[src/rtl/param_delay_line.sv]
// Runtime-selectable sample delay line (1..MAX_DEPTH clocks).
// Valid travels with data; supports stall, flush and delay reload.
module param_delay_line #(
  parameter int DATA_W        = 12,
  parameter int MAX_DEPTH     = 16,
  parameter int DEPTH_W       = 5,
  parameter int DEFAULT_DELAY = 3
) (
  input  logic              CLK,
  input  logic              RESET_N,
  input  logic              ENABLE,
  input  logic [DATA_W-1:0] DATA_IN,
  input  logic              VALID_IN,
  input  logic [DEPTH_W-1:0] DELAY,
  input  logic              DELAY_LOAD,
  input  logic              FLUSH,
  output logic [DATA_W-1:0] BUF_OUT,
  output logic              VALID_OUT,
  output logic [DEPTH_W-1:0] DELAY_ACT
);

  // BUF_OUT is the last register, so only MAX_DEPTH-1 stages precede it
  localparam int NS = MAX_DEPTH - 1;

  logic [DATA_W-1:0]  stg_data [NS];
  logic [NS-1:0]      stg_vld;
  logic [DATA_W-1:0]  tap_data;
  logic               tap_vld;
  logic [DEPTH_W-1:0] delay_clamp;

  always_comb begin
    delay_clamp = DELAY;
    if (DELAY == '0)
      delay_clamp = DEPTH_W'(1);
    else if (DELAY > DEPTH_W'(MAX_DEPTH))
      delay_clamp = DEPTH_W'(MAX_DEPTH);
  end

  always_comb begin
    tap_data = DATA_IN;
    tap_vld  = VALID_IN;
    for (int i = 0; i < NS; i++) begin
      if (DELAY_ACT == DEPTH_W'(i + 2)) begin
        tap_data = stg_data[i];
        tap_vld  = stg_vld[i];
      end
    end
  end

  always_ff @(posedge CLK or negedge RESET_N) begin
    if (!RESET_N) begin
      for (int i = 0; i < NS; i++)
        stg_data[i] <= '0;
      stg_vld   <= '0;
      BUF_OUT   <= '0;
      VALID_OUT <= 1'b0;
    end else if (FLUSH) begin
      for (int i = 0; i < NS; i++)
        stg_data[i] <= '0;
      stg_vld   <= '0;
      BUF_OUT   <= '0;
      VALID_OUT <= 1'b0;
    end else if (ENABLE) begin
      stg_data[0] <= DATA_IN;
      stg_vld[0]  <= VALID_IN;
      for (int i = 1; i < NS; i++) begin
        stg_data[i] <= stg_data[i-1];
        stg_vld[i]  <= stg_vld[i-1];
      end
      BUF_OUT   <= tap_data;
      VALID_OUT <= tap_vld;
    end
  end

  always_ff @(posedge CLK or negedge RESET_N) begin
    if (!RESET_N)
      DELAY_ACT <= DEPTH_W'(DEFAULT_DELAY);
    else if (DELAY_LOAD)
      DELAY_ACT <= delay_clamp;
  end

endmodule

[config.mk]
export PLATFORM = ihp-sg13g2
export DESIGN_NAME = param_delay_line
export DESIGN_NICKNAME = d
export VERILOG_FILES = /design/src/rtl/param_delay_line.sv
export SDC_FILE = /design/constraint.sdc
export NUM_CORES = 1
export LEC_CHECK = 0
export ABC_AREA = 1
export BUFFER_PORTS_ARGS = -buffer_cell sg13g2_buf_2
export CORE_MARGIN = 24
export CORE_UTILIZATION = 45
export DETAILED_ROUTE_END_ITERATION = 10
export GPL_TIMING_DRIVEN = 0
export SETUP_SLACK_MARGIN = 0.15
export SLEW_MARGIN = 15
export SYNTH_ARGS = -nofsm -noshare
export SYNTH_HDL_FRONTEND = slang
export SYNTH_SLANG_ARGS = --single-unit
[constraint.sdc]
create_clock -name CLK -period 4.03 [get_ports CLK]
set_clock_uncertainty 0.1 [all_clocks]
set_input_delay 1.209 -clock CLK [delete_from_list [all_inputs] [get_ports CLK]]
set_output_delay 1.209 -clock CLK [all_outputs]
set_load 0.005 [all_outputs]
==> Word-level counts from Yosys, hierarchy flattened <==
Index checks and enable logic that the tools add are counted.
{ "totals": {"inputBits": 23, "regBits": 213, "elab_cells": 77} }
{ "op_classes": {"magnitude_cmp": 1, "n_eq_ne": 15, "n_mux": 40, "reduce_logical": 2} }
{ "ops": {"columns": ["cell", "count"], "rows": [
  ["two-way mux 180 bit", 2],
  ["two-way mux 12 bit", 17],
  ["equality test 5 x 4 -> 1 bit, second input constant", 8],
  ["two-way mux 15 bit", 2],
  ["equality test 5 x 3 -> 1 bit, second input constant", 4],
  ["two-way mux 1 bit", 17],
  ["equality test 5 x 2 -> 1 bit, second input constant", 2],
  ["two-way mux 5 bit", 2],
  ["equality test 5 bit, second input constant", 1],
  ["> comparator 5 bit, second input constant", 1],
  ["logical NOT 5 bit", 1],
  ["nonzero test 2 bit", 1]
]} }

==> Logic depth before layout (Yosys ltp) <==
{ "depth": {"depth_word": 18, "ltp_mapped": 23} }

==> Worst setup path after synthesis <==
Ideal clock, no wire load.
{ "synth_timing": {"path_kind": "input-to-reg", "from": "in VALID_IN", "to": "reg VALID_OUT", "n_path_buf": 0, "stages": 18, "setup_ns": 0.119, "setup_slack_ns": 1.892, "arrival_time_ns": 1.919, "t_required_ns": 3.811, "cell_sequence": "nand2_1 -> nand3_1 -> nand2_1 -> nand2_1 -> nand2_1 -> nand2_1 -> nand2_1 -> nand2_1 -> nand3_1 -> nand3_1 -> nand2_1 -> nand2_1 -> nand2_1 -> nand2_1 -> nand2_1 -> nand2_1 -> nand2_1 -> nand2_1"} }
{ "synth_between": {"elab_chain_cells": 17} }
{ "synth_rtl": {"columns": ["item", "line_no", "text"], "rows": [
  ["start: declaration", "13", "input logic VALID_IN,"],
  ["two-way mux 1 bit (15 in a row)", "43", "if (DELAY_ACT == DEPTH_W'(i + 2)) begin"],
  ["two-way mux 1 bit", "63", "end else if (ENABLE) begin"],
  ["two-way mux 1 bit", "57", "end else if (FLUSH) begin"],
  ["end signal: assignment", "71", "VALID_OUT <= tap_vld;"],
  ["end: declaration", "18", "output logic VALID_OUT,"]
]} }
No other way between the ends. The select of a mux whose other input is x is not followed.
A chain may end at the register's enable or synchronous reset.

==> Worst setup path after layout <==
{ "layout_timing": {"from": "in FLUSH", "to": "reg stg_data[12] (netlist bit)"} }
{ "layout_between": {"elab_chain_cells": 1, "word_cells_on_any_way": 2, "classes_between": "mux (1); reduce/logical (1)"} }
{ "layout_rtl": {"columns": ["item", "line_no", "text"], "rows": [
  ["start: declaration", "16", "input logic FLUSH,"],
  ["two-way mux 180 bit or nonzero test 2 bit (tied branches)", null, null],
  ["end signal: indexed assignment", "67", "stg_data[i] <= stg_data[i-1];"],
  ["end: declaration", "25", "logic [DATA_W-1:0] stg_data [NS];"]
]} }
Several ways; a longest one is shown, not always the timed one.

==> flow_metrics.env <==
export IMPL_status="finished clean"
export IMPL_synth_cell_types=24
export IMPL_cts_root_buf="buf_8"
export IMPL_clock_path_buffers=3
export IMPL_synthTopCellsByCount="dfrbpq_1, nand2_1, o21ai_1"
export IMPL_hold_viol_final=0
export IMPL_drcViolationCount=0
export IMPL_final_cells=1520
export IMPL_wl_metal2_um=23600
export IMPL_initialDrtViolationCount=549
export IMPL_crit_path_cell_trace="buf_1, inv_1, nand2_1, buf_1, buf_1, buf_1, buf_1, o21ai_1"
export IMPL_worstHoldStart="stg_data[158]"
export IMPL_drv_fanout=0
export IMPL_synth_seq_cells=213
export IMPL_yosys_top_cells_area="dfrbpq_1, o21ai_1, nand2_1"
export IMPL_cts_buffers=32
export IMPL_io_pin_count=41
export IMPL_cp_arrival_ps=2460
export IMPL_drive_gt1_share_pct=16.7
export IMPL_synthCells=1320
export IMPL_syn_area_per_cell_um2=15.3
export IMPL_fin_crit_sh_pct=59.5
export IMPL_pwr_share_clk_pct=34.6
export IMPL_clock_sinks=213
export IMPL_power_frac_seq_pct=58.1
export IMPL_cp_common_cell="buf_1"
export IMPL_place_inst=1486
export IMPL_synth_flop_cell="dfrbpq_1"
export IMPL_metal4RoutedLength_um=1220
export IMPL_postCtsResizedCells=0
export IMPL_initial_utilization_pct=46.0
export IMPL_p_int_mw=4.13
export IMPL_max_slew_worst_pin_slew_ps=382
export IMPL_crit_required_ps=4090
export IMPL_worst_setup_path_type="input pin to flip-flop"
export IMPL_rsz0062_at_grt="false"
export IMPL_max_freq_ghz=0.417
export IMPL_max_stage_delay_ps=220
export IMPL_whs_ps=186
export IMPL_startpoint="FLUSH"
export IMPL_worst_path_buf_inv=6
export IMPL_crit_path_end_kind="flip-flop"
export IMPL_port_buffers=38
export IMPL_rows=55
export IMPL_finalMaxSlewViolations=0
export IMPL_nets=1543
export IMPL_nFillCells=2486
export IMPL_syn_to_final_growth_pct=13.3
export IMPL_ir_drop_v=0.00773
export IMPL_p_leak_nw=1450
export IMPL_r2r_start="DELAY_ACT[2]"
export IMPL_pwr_density_cell_nw_per_um2=219
export IMPL_cts_tree="built"
export IMPL_yosysWarnings=1
export IMPL_cts_setup_buffers=0
export IMPL_cp_top_family="buffers and inverters"
export IMPL_dpl_instance_area_um2=21500
export IMPL_path_clk_slew_ps=30
export IMPL_coreArea_um2=44000
export IMPL_die_width_um=260
export IMPL_min_path_type="flip-flop to flip-flop"
export IMPL_antenna_left=0
export IMPL_fp_dieH_um=260
export IMPL_antenna_found_initial=0
export IMPL_final_setup_viol_count=0
export IMPL_power_switching_mw=0.885
export IMPL_drv_cap=0
export IMPL_relSlewSlack_pct=84.8
export IMPL_hold_buffers=0
export IMPL_dieArea_um2=67600
export IMPL_p_comb_share_pct=7.3
export IMPL_ys_seq_area_share_pct=51.6
export IMPL_taps=0
export IMPL_yosysMostFrequentCell="dfrbpq_1"
export IMPL_ctsHtreeMaxLevel=2
export IMPL_grt_first_pass_wirelength_um=67600
export IMPL_gp_congestion=0.508
export IMPL_clk_latency_ps=300
export IMPL_synth_top_area_cell="dfrbpq_1"
export IMPL_dpl_hpwl_um=34400
export IMPL_synth_top_area_share_pct=51.6
export IMPL_grt_total_usage_pct=8.43
export IMPL_dr_wl_metal3_um=19200
export IMPL_insertedDiodeCount=0
export IMPL_crit_path_start_kind="input pin"
export IMPL_synth_net_count=1343
export IMPL_overflow=0
export IMPL_grt_pass1_vias=9790
export IMPL_wl_um=44100
export IMPL_fin_crit_ps=2400
export IMPL_routedWlPerCell_um=29.0
export IMPL_firstDrtPassIters=4
export IMPL_cp_max_fo=8
export IMPL_syn_cell_area_um2=20200
export IMPL_post_drt_via_cell_ratio=6.34
export IMPL_worst_path_max_delay_cell="nand2_1"
export IMPL_grt_max_degree=9
export IMPL_switching_share_pct=17.6
export IMPL_via_count=9637
export IMPL_final_area_um2=22900
-- placed cells by master, fill, tap and decap left out --
| master | netlist | routed |
|---|---|---|
| dfrbpq_1 | 213 | 213 |
| nand2_1 | 203 | 203 |
| buf_1 | 61 | 189 |
| o21ai_1 | 176 | 176 |
| nand3_1 | 147 | 147 |
| a21oi_1 | 144 | 144 |
| nand2_2 | 132 | 132 |
| inv_1 | 131 | 131 |
| buf_2 | 3 | 41 |
| buf_16 | 0 | 28 |
| buf_8 | 21 | 27 |
| nor3_1 | 22 | 22 |
| a21o_1 | 21 | 21 |
| nor2_1 | 11 | 11 |
| buf_4 | 10 | 10 |
| inv_2 | 6 | 6 |
| nor2_2 | 6 | 6 |
| dlygate4sd2_1 | 4 | 4 |
| a22oi_1 | 2 | 2 |
| inv_4 | 2 | 2 |
| inv_8 | 1 | 1 |
| or2_1 | 1 | 1 |
| nor3_2 | 1 | 1 |
| nor4_1 | 1 | 1 |
| dlygate4sd1_1 | 1 | 1 |
-- cell families after synthesis --
| family | Yosys count | synth area share, % |
|---|---|---|
| compound gates | 343 | 15.8 |
| simple gates | 524 | 22.9 |
| flops | 213 | 51.6 |
| buf+inv | 240 | 9.78 |
-- worst reg2reg max path, stage by stage (launching register included) --
cell      delay, ps
dfrbpq_1        230
nor2_2          170
inv_1            90
nor2_2          180
buf_8           130
buf_1           170
a21oi_1         100
nand2_1          80
nand2_2          80
nand2_2          50
nand2_2          50
nand2_2          40
nand2_2          50
nand2_2          40
nand2_2          40
nand3_1          60
nand3_1         140
nand2_1          80
nand2_2          70
nand2_2          40
nand2_2          50
nand2_2          40
nand2_2          40
-- flip-flops by register name, indices dropped and copies added, names as in the netlist --
register	count
BUF_OUT	12
DELAY_ACT	5
VALID_OUT	1
stg_data	180
stg_vld	15
-- power by group through the flow --
stage | clock [mW] | combinational (mW) | sequential, mW
after floorplan | 0 | 0.202 | 2.94
after global placement | 0 | 0.333 | 2.96
after detailed placement | 0 | 0.367 | 2.94
after CTS | 1.74 | 0.368 | 2.92
after global routing | 1.81 | 0.406 | 2.92
final | 1.74 | 0.367 | 2.92
-- stage by stage --
step	total power, mW	setup WS (ps)	setup TNS (ps)	utilization, %
after floorplan	3.14	1890	0	-
after global placement	3.29	-201	-21410	46.8
after detailed placement	3.31	1350	0	48.9
after CTS	5.03	1670	0	52.1
after global routing	5.14	1570	0	52.1
final	5.02	1630	0	52.1
-- worst paths after layout --
| kind | cells past startpoint | end | slack (ps) |
|---|---|---|---|
| min in group asynchronous | 3 | stg_data[74] | 1380 |
| worst max register to register | 22 | BUF_OUT[3] | 1790 |
| worst max-delay path | 8 | stg_data[12] | 1630 |
| max in group asynchronous | 5 | BUF_OUT[6] | 1860 |
| worst min-delay path | 2 | stg_data[158] | 190 |
| worst min register to register | 2 | stg_data[158] | 190 |
-- per-layer routing --
metal   global-route usage [%]  vias up  part of all wire [%]
Metal4                   0.165        0                   2.8
Metal5                       0        -                     0
Metal2                    21.3     4519                    54
Metal3                    13.1      205                    44
Metal1                       -     4913                     -
-- cell type report --
cell class | instances | area [um^2] | area share (%)
Clock buffer | 34 | 1410 | 6.16
Multi-Input combinational cell | 867 | 7820 | 34.1
Inverter | 140 | 797 | 3.48
Sequential cell | 213 | 10400 | 45.5
Timing Repair Buffer | 166 | 1270 | 5.56
Buffer | 100 | 1180 | 5.16
(Power assumes the default switching activity.)
